===== src/rtl/keypad_pkg.sv =====
// Shared types and default timing for the keypad matrix scanner.
package keypad_pkg;

    typedef enum logic [1:0] {
        SCAN,
        DEBOUNCE,
        HELD,
        RELEASE
    } scan_state_t;

    localparam int unsigned SCAN_DIV_DEFAULT         = 4096;
    localparam int unsigned DEBOUNCE_SAMPLES_DEFAULT = 4;

endpackage


===== src/rtl/sync2.sv =====
// Two-flop synchronizer; resets to all ones to match idle pulled-up lines.
module sync2 #(
    parameter int unsigned WIDTH = 1
) (
    input  logic             clk,
    input  logic             reset,
    input  logic [WIDTH-1:0] d,
    output logic [WIDTH-1:0] q
);

    logic [WIDTH-1:0] meta_q;
    logic [WIDTH-1:0] sync_q;

    always_ff @(posedge clk) begin
        if (reset) begin
            meta_q <= '1;
            sync_q <= '1;
        end else begin
            meta_q <= d;
            sync_q <= meta_q;
        end
    end

    assign q = sync_q;

endmodule


===== src/rtl/keypad_matrix_scanner.sv =====
// Row-scanning keypad reader: drives one row low per dwell, debounces a single key
// and reports it as a registered code with a one-cycle valid strobe.
module keypad_matrix_scanner
    import keypad_pkg::*;
#(
    parameter int unsigned ROWS             = 4,
    parameter int unsigned COLS             = 4,
    parameter int unsigned SCAN_DIV         = SCAN_DIV_DEFAULT,
    parameter int unsigned DEBOUNCE_SAMPLES = DEBOUNCE_SAMPLES_DEFAULT,
    localparam int unsigned CODE_W          = $clog2(ROWS * COLS)
) (
    input  logic              clk,
    input  logic              reset,
    input  logic [COLS-1:0]   col_in,
    output logic [ROWS-1:0]   row_out,
    output logic [CODE_W-1:0] key_code,
    output logic              key_valid,
    output logic              key_held
);

    localparam int unsigned RW  = $clog2(ROWS);
    localparam int unsigned CW  = $clog2(COLS);
    localparam int unsigned DCW = $clog2(SCAN_DIV);
    localparam int unsigned DW  = $clog2(DEBOUNCE_SAMPLES + 1);

    logic [COLS-1:0] col_s;
    logic [COLS-1:0] pressed;

    scan_state_t     state_q, state_d;
    logic [DCW-1:0]  dwell_q, dwell_d;
    logic [RW-1:0]   row_q, row_d, row_next;
    logic [RW-1:0]   cap_row_q, cap_row_d;
    logic [CW-1:0]   cap_col_q, cap_col_d;
    logic [CW-1:0]   low_col;
    logic [DW-1:0]   deb_q, deb_d, deb_inc;
    logic [CODE_W-1:0] code_q, code_d;
    logic            valid_q, valid_d;
    logic            held_q, held_d;
    logic            tick;
    logic            cap_pressed;
    logic            deb_done;

    sync2 #(
        .WIDTH (COLS)
    ) u_col_sync (
        .clk   (clk),
        .reset (reset),
        .d     (col_in),
        .q     (col_s)
    );

    assign pressed     = ~col_s;
    assign tick        = (dwell_q == DCW'(SCAN_DIV - 1));
    assign cap_pressed = pressed[cap_col_q];
    assign row_next    = (row_q == RW'(ROWS - 1)) ? '0 : row_q + RW'(1);
    assign deb_inc     = deb_q + DW'(1);
    assign deb_done    = (deb_inc == DW'(DEBOUNCE_SAMPLES));

    // Descending scan so the lowest pressed column is the final assignment.
    always_comb begin
        low_col = '0;
        for (int c = int'(COLS) - 1; c >= 0; c--) begin
            if (pressed[c]) begin
                low_col = CW'(c);
            end
        end
    end

    always_comb begin
        state_d   = state_q;
        dwell_d   = tick ? '0 : dwell_q + DCW'(1);
        row_d     = row_q;
        cap_row_d = cap_row_q;
        cap_col_d = cap_col_q;
        deb_d     = deb_q;
        code_d    = code_q;
        valid_d   = 1'b0;
        held_d    = held_q;

        if (tick) begin
            case (state_q)
                SCAN: begin
                    if (pressed == '0) begin
                        row_d = row_next;
                    end else begin
                        cap_row_d = row_q;
                        cap_col_d = low_col;
                        deb_d     = DW'(1);
                        state_d   = DEBOUNCE;
                    end
                end
                DEBOUNCE: begin
                    if (!cap_pressed) begin
                        row_d   = row_next;
                        state_d = SCAN;
                    end else if (deb_done) begin
                        code_d  = CODE_W'(cap_row_q) * CODE_W'(COLS) + CODE_W'(cap_col_q);
                        valid_d = 1'b1;
                        held_d  = 1'b1;
                        state_d = HELD;
                    end else begin
                        deb_d = deb_inc;
                    end
                end
                HELD: begin
                    if (!cap_pressed) begin
                        deb_d   = DW'(1);
                        state_d = RELEASE;
                    end
                end
                RELEASE: begin
                    if (cap_pressed) begin
                        state_d = HELD;
                    end else if (deb_done) begin
                        held_d  = 1'b0;
                        row_d   = row_next;
                        state_d = SCAN;
                    end else begin
                        deb_d = deb_inc;
                    end
                end
                default: state_d = SCAN;
            endcase
        end
    end

    always_ff @(posedge clk) begin
        if (reset) begin
            state_q   <= SCAN;
            dwell_q   <= '0;
            row_q     <= '0;
            cap_row_q <= '0;
            cap_col_q <= '0;
            deb_q     <= '0;
            code_q    <= '0;
            valid_q   <= 1'b0;
            held_q    <= 1'b0;
        end else begin
            state_q   <= state_d;
            dwell_q   <= dwell_d;
            row_q     <= row_d;
            cap_row_q <= cap_row_d;
            cap_col_q <= cap_col_d;
            deb_q     <= deb_d;
            code_q    <= code_d;
            valid_q   <= valid_d;
            held_q    <= held_d;
        end
    end

    assign row_out   = ~(ROWS'(1) << row_q);
    assign key_code  = code_q;
    assign key_valid = valid_q;
    assign key_held  = held_q;

endmodule


===== config.mk =====
export PLATFORM = ihp-sg13g2
export DESIGN_NAME = keypad_matrix_scanner
export DESIGN_NICKNAME = d
export VERILOG_FILES = /design/src/rtl/keypad_pkg.sv /design/src/rtl/sync2.sv /design/src/rtl/keypad_matrix_scanner.sv
export SDC_FILE = /design/constraint.sdc
export NUM_CORES = 1
export LEC_CHECK = 0
export BUFFER_PORTS_ARGS = -buffer_cell sg13g2_buf_4
export CORE_MARGIN = 35
export CORE_UTILIZATION = 51
export CTS_CLUSTER_SIZE = 8
export DETAILED_ROUTE_END_ITERATION = 7
export PLACE_DENSITY = 0.86
export SYNTH_ARGS = -nofsm -noshare
export SYNTH_HDL_FRONTEND = slang
export SYNTH_SLANG_ARGS = --single-unit
export TNS_END_PERCENT = 50

===== constraint.sdc =====
create_clock -name clk -period 1.3 [get_ports clk]
set_input_delay 0.195 -clock clk [delete_from_list [all_inputs] [get_ports clk]]
set_output_delay 0.195 -clock clk [all_outputs]
set_load 0.005 [all_outputs]

# Yosys cells after proc, flatten, opt, wreduce, memory -nomap -nowiden
# Index checks and enable logic that the tools add are counted.
# classes
muxes	31
bitwise_logic	6
eq_ne	16
order_cmp	1
shift	1
n_addsub	4
reduce_logical	12
# ops
operator	n
$mux W2	15
$ne A2 B2 Y1 const B	8
$mux W3	5
$add A12 B1 Y12 const B	1
$eq A12 B12 Y1 const B	1
$pmux W3 S4	1
$reduce_and A6 Y1	2
$reduce_and A5 Y1	2
$not A4 Y4	2
$pmux W2 S4	1
$eq A2 B2 Y1 const B	3
$mux W1	6
$ne A3 B3 Y1 const B	2
$pmux W2 S3	1
$add A4 B2 Y4	1
$logic_not A4 Y1	1
$not A1 Y1	4
$reduce_and A4 Y1	1
$reduce_or A4 Y1	1
$shl A1 B2 Y4 const A	1
$add A3 B1 Y3 const B	1
$eq A3 B3 Y1 const B	1
$lt A2 B3 Y1 const B	1
$reduce_and A3 Y1	1
other kinds (8)	8
# totals
input_bits	6
reg_bits	37
out_inout_bits	10

# Logic depth before layout (Yosys ltp)
# Gate-level depths: netlist (run 1).
# logic_depth
depth_word	5
ltp_mapped	8

# Cells and area by module
# A second synthesis (run 1) with hierarchy kept.
# hier_totals
cells_unflattened	177
hier_area_um2	3226.0
# modules_own_cells
module	cells_per_inst	area_per_inst_um2	seq_area_each_um2	instances
keypad_matrix_scanner	160	2754.3	1420.7	1
sync2	17	471.7	391.9	1

# Least setup slack after synthesis (run 1)
# OpenSTA, ideal clock, no wires.
# synth_path
path_kind	reg-to-reg
from	register dwell_q[0]
to	register cap_col_q[1]
stages_incl_launch_ff	8
setup_ns	0.122
path_slack_ns	0.037
required_time_ns	1.178
path_buffers	2
arrival_time_ns	1.141
period_less_slack_ns	1.263
path_cell_list	dfrbpq_1 and4_1 buf_8 nand4_1 buf_4 nor4_2 mux2_1 nor2b_2
# synth_between
elab_chain_len	2
# synth_rtl
item	line_no	text
start: declaration	keypad_matrix_scanner.sv:30	logic [DCW-1:0] dwell_q, dwell_d;
start signal: assignment	keypad_matrix_scanner.sv:140	dwell_q <= dwell_d;
$eq A12 B12 Y1	keypad_matrix_scanner.sv:53	assign tick = (dwell_q == DCW'(SCAN_DIV - 1));
$reduce_and A3 Y1 (no source line)	--	
end signal: assignment	keypad_matrix_scanner.sv:143	cap_col_q <= cap_col_d;
end: declaration	keypad_matrix_scanner.sv:33	logic [CW-1:0] cap_col_q, cap_col_d;
# No other way between the ends.
# A chain may end at the register's enable or synchronous reset.

# Final worst setup path (run 1)
# layout_path
from	register cap_col_q[0]
to	register deb_q[1]
# layout_between
elab_chain_len	4
# layout_rtl
item	line_no	text
$bmux W1 S2 (*)	keypad_matrix_scanner.sv:54	assign cap_pressed = pressed[cap_col_q];
$mux W1 (implied by the code) (*)	keypad_matrix_scanner.sv:54	
$ne A2 B2 Y1 (no source line)	--	
$reduce_and A5 Y1 (no source line) (*)	--	
end signal: assignment	keypad_matrix_scanner.sv:134	deb_q <= '0;
end signal: assignment	keypad_matrix_scanner.sv:144	deb_q <= deb_d;
end: declaration	keypad_matrix_scanner.sv:35	logic [DW-1:0] deb_q, deb_d, deb_inc;
# Every way passes the cells marked *; elsewhere a longest branch is shown, timed or not. The select of a mux whose other input is x is not followed.

==> results of run 1 <==
==> logic make-up (layout without fill, tap and decap cells) <==
kind of cell,after synthesis,count (layout),synth area share [%]
AND/OR/NAND/NOR,95,95,26.6
flip-flops,37,37,55.6
AO/OA/AOI/OAI,15,15,4.40
buffers and inverters,15,58,3.90
XOR/XNOR,12,12,5.35
multiplexers,6,6,3.95
other,1,37,0.223
==> power breakdown <==
part	internal, mW	switching, mW
combinational	0.0565	0.0532
clock	0.260	0.253
sequential	1.55	0.0152
total	1.87	0.321
==> per-stage QoR <==
step	hold slack [ps]	setup WS (ps)	power (mW)	TNS [ps]	std cells
2_1_floorplan	252	37.0	1.64	0	217
6_report	153	36.6	2.19	0	260
5_1_grt	128	-52.0	2.26	-158	260
3_3_place_gp	263	32.6	1.69	0	237
3_5_place_dp	263	8.81	1.69	0	237
4_1_cts	145	5.00	2.20	0	250
==> state kept, by name (all words and copies together) (netlist names), 2 cells and up <==
signal	cells
u_col_sync.meta_q	4
u_col_sync.q	4
key_code	4
cap_col_q	2
deb_q	3
cap_row_q	2
dwell_q	12
row_q	2
state_q	2
==> routing by layer <==
metal   global-route usage [%]  part of all wire (%)  up-vias
Metal2                    7.34                    55      549
Metal3                    4.70                    44       12
Metal5                       0                     0        -
Metal1                       -                     -      759
Metal4                       0                   1.3        0
==> worst max-delay path by stage <==
stage	start	to	slack, ps	cells after the start
finish	cap_col_q[0]$_SDFFE_PP0P_	deb_q[1]$_SDFFE_PP0P_	40	5
floorplan	dwell_q[0]$_SDFF_PP0_	cap_col_q[1]$_SDFFE_PP0P_	40	7
global placement	dwell_q[7]$_SDFF_PP0_	deb_q[0]$_SDFFE_PP0P_	30	6
detailed placement	dwell_q[7]$_SDFF_PP0_	deb_q[0]$_SDFFE_PP0P_	9	6
global route	dwell_q[7]$_SDFF_PP0_	cap_col_q[0]$_SDFFE_PP0P_	-50	7
CTS	cap_col_q[0]$_SDFFE_PP0P_	key_code[1]$_SDFFE_PP0P_	5	6
==> final cells by class <==
| class | count | area share, % |
|---|---|---|
| Clock inverter | 3 | 0.408 |
| Sequential cell | 37 | 45.7 |
| Multi-Input combinational cell | 128 | 33.0 |
| Clock buffer | 9 | 3.27 |
| Tie cell | 37 | 6.71 |
| Timing Repair Buffer | 40 | 10.1 |
| Inverter | 6 | 0.816 |
==> cells in the mapped netlist, types with 2 or more instances <==
master,n,share of area (%)
nand2b_1,8,2.2
nor2_1,22,4.9
nor3_1,7,1.9
xnor2_1,6,2.7
inv_1,6,1.0
or2_1,9,2.5
buf_2,3,0.84
o21ai_1,3,0.84
dfrbpq_1,37,56
buf_1,4,0.89
nand4_1,5,1.7
nand2_1,13,2.9
a21oi_1,10,2.8
mux2_1,5,2.8
and2_1,2,0.56
nand3_1,11,3.1
nor2b_1,7,1.9
xor2_1,6,2.7
and4_1,3,1.3
==> repair_timing <==
action | CTS | global route
pin swaps | 1 | 6
resized for setup | 1 | 13
cloned | 0 | 0
setup buffers | 1 | 10
endpoints found under the setup margin | 1 | 10
==> cells in the final DEF, fill, tap and decap left out, drive strengths merged <==
cell type and instances:
nand2b 8, a21oi 10, nand3b 1, nand4 5, tiehi 37, mux2 5, dfrbpq 37, xor2 6
or3 1, mux4 1, a221oi 1, nand2 13, nor4 2, nor2 22, nor2b 8, or4 1
nor3 7, and2 2, nand3 11, buf 49, a22oi 1, inv 9, and3 1, xnor2 6
or2 9, o21ai 3, and4 4
==> flow_summary_export.csv, run 1 <==
group,metric,value,unit
clock_tree,clkTransAtPathRegs,40,ps
global_routing,grt_pass1_vias,1305,
cells_and_area,final-seq-area,1830,um2
place,port_buffers,15,
place,dp_hpwl,3560,um
critical_path,critPathKind,"reg -> reg",
logic_synthesis,yosysSeqAreaShare,55.6,%
critical_path,worstPathCellList,"mux4_1 -> xnor2_1 -> nand3_1 -> or4_1 -> nand3_1",
hold_path,holdPathEnd,"u_col_sync.meta_q[3]$_SDFF_PP1_",
drt,drtIter0Drc,78,
drt,first_pass_iters,3,
critical_path,max_stage_delay,310,ps
cells_and_area,antennaDiodeCount,0,
critical_path,reg2reg_depth,5,
cells_and_area,areaGrowthSynthToFinish,22.8,%
drt,ant_nets,0,
logic_synthesis,synth_area,3260,um2
logic_synthesis,avgSynthCellArea,18.0,um2
place,gp_congestion,0.488,
clock_tree,cts_tree,"built",
sta,fin_skew,3.71,ps
floorplan,start_util,54.1,%
floorplan,ioPinCount,16,
drt,vias,1320,
clock_tree,clock_latency,220,ps
drt,route.detailed.drc,0,
critical_path,r2r_slack,40,ps
logic_synthesis,ys_ff_latch,37,
cells_and_area,drive_gt1_share,15.8,%
critical_path,r2r-start,"cap_col_q[0]$_SDFFE_PP0P_",
clock_tree,root_buffer,"buf_4",
clock_tree,clockBufferDepth,2,
sta,rsz0062_at_grt,"yes",
clock_tree,htreeDepth,3,
cells_and_area,nets,265,
cells_and_area,fin_util,66.4,%
sta,drv_slew,0,
critical_path,cp_data_required_time,1400,ps
sta,min_period_over_period,97.2,%
drt,viasPerCell,5.08,
critical_path,slowest_stage,"mux4_1",
hold_path,holdCritStartpoint,"col_in[3]",
sta,fmax,0.792,GHz
logic_synthesis,ys_warn_count,1,
floorplan,die_w,150,um
logic_synthesis,syn_inst,181,
critical_path,cpLargestDelayFamily,"simple AND/OR/NAND/NOR gates",
hold_path,worstHoldPathCells,2,
global_routing,grt_pass1_wl,7380,um
sta,max_slew.worst_pin.slew,208,ps
sta,max_slew_margin,91.7,%
sta,fanout_violations,0,
drt,wl_metal2,2620,um
global_routing,grt_max_degree,9,
critical_path,worstSetupStartpointType,"flip-flop",
outcome,status,"finished, final reports clean",
critical_path,worstPathArrival,1370,ps
drt,wl_metal3,2080,um
sta,layout_min_cycle_time,1260,ps
power,powerDensity,547,nW/um2
logic_synthesis,ys_types,33,
floorplan,fp.dieH,150,um
job,drv_cap,0,
drt,totalWireLength,4770,um
drt,routedWlPerCell,18.3,um
place,dpl_cell_area,3740,um2
floorplan,taps,0,
power,power.leakage,142,nW
clock_tree,cts_inserted_buffers,9,
floorplan,rows,20,
clock_tree,ctsHoldBuffers,0,
global_routing,track_usage,2.94,%
floorplan,core,6020,um2
cells_and_area,multi_input_area,1320,um2
cells_and_area,fin_area,4000,um2
global_routing,antenna_found_initial,0,
hold_path,min-delay-path-class,"in -> reg",
critical_path,cp_common_cell,"nand3_1",
critical_path,path_max_fanout,5,
power,ir_drop,5020,uV
critical_path,r2r-end,"deb_q[1]$_SDFFE_PP0P_",
drt,dr_wl_metal4,64,um
cells_and_area,fillers,319,
floorplan,dieArea,22500,um2
critical_path,endpoint_kind,"flip-flop",
logic_synthesis,ys.flop_type,"dfrbpq_1",
sta,finalSetupViolations,0,
global_routing,grt_overflow,0,
clock_tree,clkSinkCount,37,
critical_path,cp_num_buf_inv,0,
sta,finalHoldViolCount,0,
Note: power is estimated with default switching activity, not from simulation.
==> run 2: changes to the inputs <==
--- a/config.mk
+++ b/config.mk
@@ -7,10 +7,10 @@
 export LEC_CHECK = 0
 export BUFFER_PORTS_ARGS = -buffer_cell sg13g2_buf_4
 export CORE_MARGIN = 35
-export CORE_UTILIZATION = 51
+export CORE_UTILIZATION = 52
 export CTS_CLUSTER_SIZE = 8
 export DETAILED_ROUTE_END_ITERATION = 7
-export PLACE_DENSITY = 0.86
+export PLACE_DENSITY = 0.87
 export SYNTH_ARGS = -nofsm -noshare
 export SYNTH_HDL_FRONTEND = slang
 export SYNTH_SLANG_ARGS = --single-unit
==> constraint.sdc (replaced) <==
create_clock -name clk -period 1.3 [get_ports clk]
set_input_delay 0.195 -clock clk [delete_from_list [all_inputs] [get_ports clk]]
set_output_delay 0.195 -clock clk [all_outputs]
set_load 0.1 [all_outputs]
==> run 2 against run 1 <==
Against the previous run: critical path depth up 1; combinational power grew 55%; first-iteration DRC count grew 27%; cell count is 1.5% lower; global-route usage is 0.11 points higher; hold slack got worse by 30 ps; sequential share of layout area up 0.12 points; sequential cell count unchanged; critical endpoint is now cap_col_q[1]$_SDFFE_PP0P_; largest power group unchanged.
==> flow_summary_export.csv, run 2 (synthesized netlist as in run 1, its figures left out) <==
group,metric,value,unit
drt,ant_nets,0,
drt,wl_metal3,2070,um
power,seqPwrFrac,69.6,%
floorplan,die_w,149,um
global_routing,grt_max_degree,9,
floorplan,ioPinCount,16,
power,powerDensity,567,nW/um2
hold_path,min-delay-path-class,"in -> reg",
drt,first_pass_iters,4,
outcome,status,"finished, final reports clean",
sta,fanout_violations,0,
place,gp_congestion,0.484,
floorplan,dieArea,22200,um2
power,p_comb_share,7.6,%
global_routing,antenna_found_initial,0,
critical_path,worstSetupStartpointType,"flip-flop",
cells_and_area,fin_area,3960,um2
clock_tree,cts_tree,"built",
power,intPower,1.87,mW
cells_and_area,layout.cells.non_filler,256,
cells_and_area,layout_commonest_cell,"tiehi",
floorplan,start_util,54.8,%
sta,layout_min_cycle_time,1230,ps
power,p_switching,0.379,mW
sta,fin_skew,4.45,ps
critical_path,cp_num_buf_inv,1,
critical_path,worstPathArrival,1340,ps
sta,fmax,0.813,GHz
drt,vias,1317,
drt,wl_metal2,2720,um
global_routing,grt_pass1_wl,7580,um
critical_path,cp_data_required_time,1410,ps
power,power.leakage,144,nW
critical_path,path_max_fanout,3,
place,dp_hpwl,3660,um
clock_tree,clkSinkCount,37,
sta,min_period_over_period,94.6,%
power,switching_share,16.9,%
critical_path,endpoint_kind,"flip-flop",
critical_path,cpLargestDelayFamily,"simple AND/OR/NAND/NOR gates",
critical_path,critPathKind,"reg -> reg",
floorplan,core,5950,um2
place,port_buffers,15,
floorplan,rows,20,
cells_and_area,final_cell_mix,"37 x tiehi, 36 x dfrbpq_1, 24 x buf_4",
global_routing,track_usage,3.06,%
sta,finalSetupViolations,0,
clock_tree,clkTransAtPathRegs,40,ps
place,dpl_cell_area,3740,um2
drt,viasPerCell,5.14,
global_routing,grt_pass1_vias,1313,
clock_tree,clock_latency,220,ps
cells_and_area,nets,261,
drt,drtIter0Drc,99,
drt,route.detailed.drc,0,
drt,dr_wl_metal4,60,um
global_routing,grt_overflow,0,
floorplan,fp.dieH,149,um
clock_tree,root_buffer,"buf_4",
sta,hold_slack,123,ps
clock_tree,htreeDepth,3,
clock_tree,cts_inserted_buffers,9,
cells_and_area,largest_reg_flops,12,
power,clkPwrFrac,22.8,%
place,placedCellCount,237,
cells_and_area,drive_gt1_share,13.3,%
sta,finalHoldViolCount,0,
critical_path,worstPathCellList,"and4_1 -> nand4_1 -> nor4_2 -> buf_1 -> mux2_1 -> nor2b_2",
sta,drv_slew,0,
drt,routedWlPerCell,18.9,um
cells_and_area,antennaDiodeCount,0,
sta,max_slew.worst_pin.slew,178,ps
cells_and_area,areaGrowthSynthToFinish,21.5,%
drt,totalWireLength,4850,um
power,ir_drop,2930,uV
cells_and_area,regMostFlops,"dwell_q",
sta,max_slew_margin,92.9,%
clock_tree,clockBufferDepth,2,
critical_path,slowest_stage,"dfrbpq_1",
job,drv_cap,0,
critical_path,max_stage_delay,200,ps
floorplan,taps,0,
==> run 2: cell types whose count changed in the layout (fill, tap and decap cells not counted) <==
cell	change
and4_2	+1
dfrbpq_1	+8
buf_1	-4
and4_1	-1
dfrbpq_2	-8
==> run 2: final cells by class <==
| type | count | area [um2] |
|---|---|---|
| Sequential cell | 37 | 1810 |
| Inverter | 6 | 32.7 |
| Timing Repair Buffer | 36 | 376 |
| Multi-Input combinational cell | 128 | 1320 |
| Tie cell | 37 | 269 |
| Fill cell | 294 | 1990 |
| Clock buffer | 9 | 131 |
| Clock inverter | 3 | 16.3 |
==> run 2: path summary, 6_finish.rpt <==
| path | startpoint | to | slack (ps) | cells past startpoint |
|---|---|---|---|---|
| setup / recovery | dwell_q[9]$_SDFF_PP0_ | cap_col_q[1]$_SDFFE_PP0P_ | 70 | 6 |
| hold reg to reg | deb_q[2]$_SDFFE_PP0P_ | deb_q[2]$_SDFFE_PP0P_ | 280 | 2 |
| hold / removal | reset | deb_q[0]$_SDFFE_PP0P_ | 120 | 2 |
| setup reg to reg | dwell_q[9]$_SDFF_PP0_ | cap_col_q[1]$_SDFFE_PP0P_ | 70 | 6 |
==> run 2: metal layers <==
metal   track usage [%]  up-vias  part of all wire [%]
Metal1                -      750                     -
Metal2             7.77      550                    56
Metal3             4.77       17                    43
Metal4                0        0                   1.2
Metal5                0        -                     0
==> run 2: what timing repair did <==
item	4_1_cts	5_1_grt
pin swaps	0	4
hold buffers	0	0
setup buffers	0	7
resized for setup	1	6
endpoints found under the setup margin	1	11
==> run 2: power groups by stage <==
stage / clock network [mW] / registers (mW) / logic, mW
floorplan: 0 / 1.59 / 0.116
global placement: 0 / 1.58 / 0.169
detailed placement: 0 / 1.58 / 0.170
CTS: 0.534 / 1.56 / 0.171
global route: 0.572 / 1.56 / 0.184
finish: 0.511 / 1.56 / 0.171
==> run 2: per-stage QoR <==
step	setup WS, ps	setup TNS [ps]	total power, mW	utilization, %
global route	-10.0	-19.7	2.32	66.5
global placement	22.0	0	1.75	62.9
detailed placement	8.62	0	1.75	62.9
CTS	46.9	0	2.27	65.5
finish	69.6	0	2.24	66.5
floorplan	37.0	0	1.70	-
==> run 3: changes to the inputs <==
--- a/config.mk
+++ b/config.mk
@@ -7,10 +7,10 @@
 export LEC_CHECK = 0
 export BUFFER_PORTS_ARGS = -buffer_cell sg13g2_buf_4
 export CORE_MARGIN = 35
-export CORE_UTILIZATION = 52
+export CORE_UTILIZATION = 58
 export CTS_CLUSTER_SIZE = 8
 export DETAILED_ROUTE_END_ITERATION = 7
-export PLACE_DENSITY = 0.87
+export PLACE_DENSITY = 0.92
 export SYNTH_ARGS = -nofsm -noshare
 export SYNTH_HDL_FRONTEND = slang
 export SYNTH_SLANG_ARGS = --single-unit
==> constraint.sdc (replaced) <==
create_clock -name clk -period 1.2 [get_ports clk]
set_input_delay 0.18 -clock clk [delete_from_list [all_inputs] [get_ports clk]]
set_output_delay 0.18 -clock clk [all_outputs]
set_load 0.1 [all_outputs]
==> run 3 against run 2 <==
Against the previous run: the flow now finishes with violations (setup timing); maximum frequency rose by 2.2%; clock power rose by 19%; clock skew rose by 2.2 ps; final area rose by 5.1%; power rose by 11%; core utilization rose by 11 points; combinational power rose by 15%; largest cell class unchanged.
==> flow_summary_export.csv, run 3 (synthesized netlist as in run 1, its figures left out) <==
group,metric,value,unit
sta,drv_slew,0,
clock_tree,htreeDepth,3,
power,ir_drop,13600,uV
clock_tree,clkTransAtPathRegs,40,ps
power,switching_share,17.3,%
critical_path,path_max_fanout,5,
job,drv_cap,0,
global_routing,grt_overflow,0,
outcome,status,"finished with violations",
clock_tree,root_buffer,"buf_4",
floorplan,dieArea,21000,um2
sta,fanout_violations,0,
drt,first_pass_iters,4,
clock_tree,cts_tree,"built",
clock_tree,clock_latency,220,ps
power,clkPwrFrac,24.3,%
drt,wl_metal3,2220,um
drt,wl_metal2,3140,um
place,port_buffers,15,
critical_path,worstPathArrival,1300,ps
sta,setup_ws,-3.65,ps
sta,finalHoldViolCount,0,
critical_path,cp_num_cells,6,
drt,drtIter0Drc,101,
sta,layout_min_cycle_time,1200,ps
outcome,violations,"setup timing",
critical_path,slowest_stage,"mux4_1",
power,p_switching,0.433,mW
critical_path,worstSetupEndpoint,"key_code[3]$_SDFFE_PP0P_",
global_routing,grt_pass1_wl,8220,um
clock_tree,clkSinkCount,37,
critical_path,cp_data_required_time,1290,ps
sta,max_slew_margin,91.8,%
floorplan,ioPinCount,16,
drt,dr_wl_metal4,148,um
clock_tree,clockBufferDepth,2,
cells_and_area,nets,279,
critical_path,crit_start,"cap_col_q[0]$_SDFFE_PP0P_",
floorplan,taps,0,
place,dp_hpwl,4040,um
power,powerDensity,599,nW/um2
cells_and_area,fillers,216,
critical_path,endpoint_kind,"flip-flop",
cells_and_area,drive_gt1_share,15.1,%
critical_path,worstPathCellList,"mux4_1 -> nor2_1 -> nand4_1 -> buf_2 -> mux2_1 -> nor2b_1",
critical_path,r2r-end,"key_code[3]$_SDFFE_PP0P_",
cells_and_area,antennaDiodeCount,0,
sta,fmax,0.831,GHz
place,dp_slack,-83.0,ps
cells_and_area,regMostFlops,"dwell_q",
sta,rsz0062_at_grt,"yes",
cells_and_area,largest_reg_flops,12,
floorplan,start_util,60.6,%
drt,viasPerCell,5.10,
cells_and_area,layout_commonest_cell,"buf_1",
floorplan,fp.dieH,145,um
drt,totalWireLength,5510,um
power,seqPwrFrac,67.9,%
global_routing,antenna_found_initial,0,
cells_and_area,final_cell_mix,"38 x buf_1, 37 x tiehi, 34 x dfrbpq_1",
drt,route.detailed.drc,0,
drt,ant_nets,0,
cells_and_area,areaGrowthSynthToFinish,27.7,%
floorplan,die_w,145,um
critical_path,r2r_slack,-4,ps
power,intPower,2.06,mW
sta,min_period_over_period,100,%
critical_path,r2r-start,"cap_col_q[0]$_SDFFE_PP0P_",
clock_tree,cts_inserted_buffers,9,
power,power.leakage,101,nW
critical_path,critPathKind,"reg -> reg",
critical_path,worstSetupStartpointType,"flip-flop",
global_routing,grt_pass1_vias,1416,
drt,vias,1418,
place,gp_congestion,0.483,
global_routing,track_usage,3.42,%
power,p_comb_share,7.9,%
hold_path,min-delay-path-class,"in -> reg",
floorplan,rows,19,
sta,finalSetupViolations,2,
critical_path,max_stage_delay,280,ps
drt,routedWlPerCell,19.8,um
sta,finalSetupTns,-5.40,ps
critical_path,cpLargestDelayFamily,"multiplexers",
critical_path,reg2reg_depth,6,
sta,fin_skew,6.69,ps
floorplan,core,5380,um2
global_routing,grt_max_degree,9,
sta,max_slew.worst_pin.slew,206,ps
critical_path,cp_num_buf_inv,1,
## run 3: cell types whose count changed in the layout (fill, tap and decap cells not counted), sizes merged
cell,change
buf,+22
## run 3: worst min path at each step
stage                     startpoint                               to  cells after the start
2_1_floorplan  deb_q[2]$_SDFFE_PP0P_            deb_q[2]$_SDFFE_PP0P_                      2
3_3_place_gp   deb_q[2]$_SDFFE_PP0P_            deb_q[2]$_SDFFE_PP0P_                      2
3_5_place_dp   deb_q[2]$_SDFFE_PP0P_            deb_q[2]$_SDFFE_PP0P_                      2
4_1_cts                    col_in[3]  u_col_sync.meta_q[3]$_SDFF_PP1_                      2
5_1_grt                    col_in[3]  u_col_sync.meta_q[3]$_SDFF_PP1_                      2
6_report                   col_in[3]  u_col_sync.meta_q[3]$_SDFF_PP1_                      2
## run 3: final cells by class
class	count	area [um2]	area share, %
tie	37	269	6.45
clock inverter	3	16.3	0.392
timing repair buffer	54	510	12.2
clock buffer	13	160	3.84
inverter	6	32.7	0.785
multi-input combinational	128	1360	32.6
sequential	37	1820	43.7
## run 3: per-stage QoR
step	hold slack [ps]	instances	total power, mW	instance area (um2)	utilization (%)
floorplan	252	217	1.85	3530	-
global placement	263	252	1.90	3860	71.8
detailed placement	267	252	1.90	3860	71.8
CTS	135	271	2.51	4070	75.7
global route	119	278	2.57	4160	77.4
finish	138	278	2.50	4160	77.4
## run 3: timing repair
action / 4_1_cts / 5_1_grt
hold buffers: 0 / 0
setup endpoints to repair: 7 / 15
gates resized for setup: 4 / 8
endpoints found under the hold margin: 0 / 0
setup buffers: 3 / 7
pin swaps: 2 / 14
## run 3: worst reg2reg max path: stages (launching register included)
cell	delay, ps
dfrbpq_1	210
mux4_1	280
nor2_1	90
nand4_1	120
buf_2	130
mux2_1	140
nor2b_1	100
## run 3: power groups by stage
stage | Combinational [mW] | Clock (mW) | Sequential (mW)
2_1_floorplan | 0.126 | 0 | 1.72
3_3_place_gp | 0.189 | 0 | 1.71
3_5_place_dp | 0.192 | 0 | 1.71
4_1_cts | 0.194 | 0.623 | 1.69
5_1_grt | 0.210 | 0.668 | 1.69
6_report | 0.196 | 0.606 | 1.69
## run 3: per-layer routing
| layer | GRT usage, % | vias to the layer above | part of all wire [%] |
|---|---|---|---|
| Metal5 | 0 | - | 0 |
| Metal2 | 8.78 | 589 | 57 |
| Metal1 | - | 792 | - |
| Metal4 | 0.0415 | 0 | 2.7 |
| Metal3 | 5.23 | 37 | 40 |
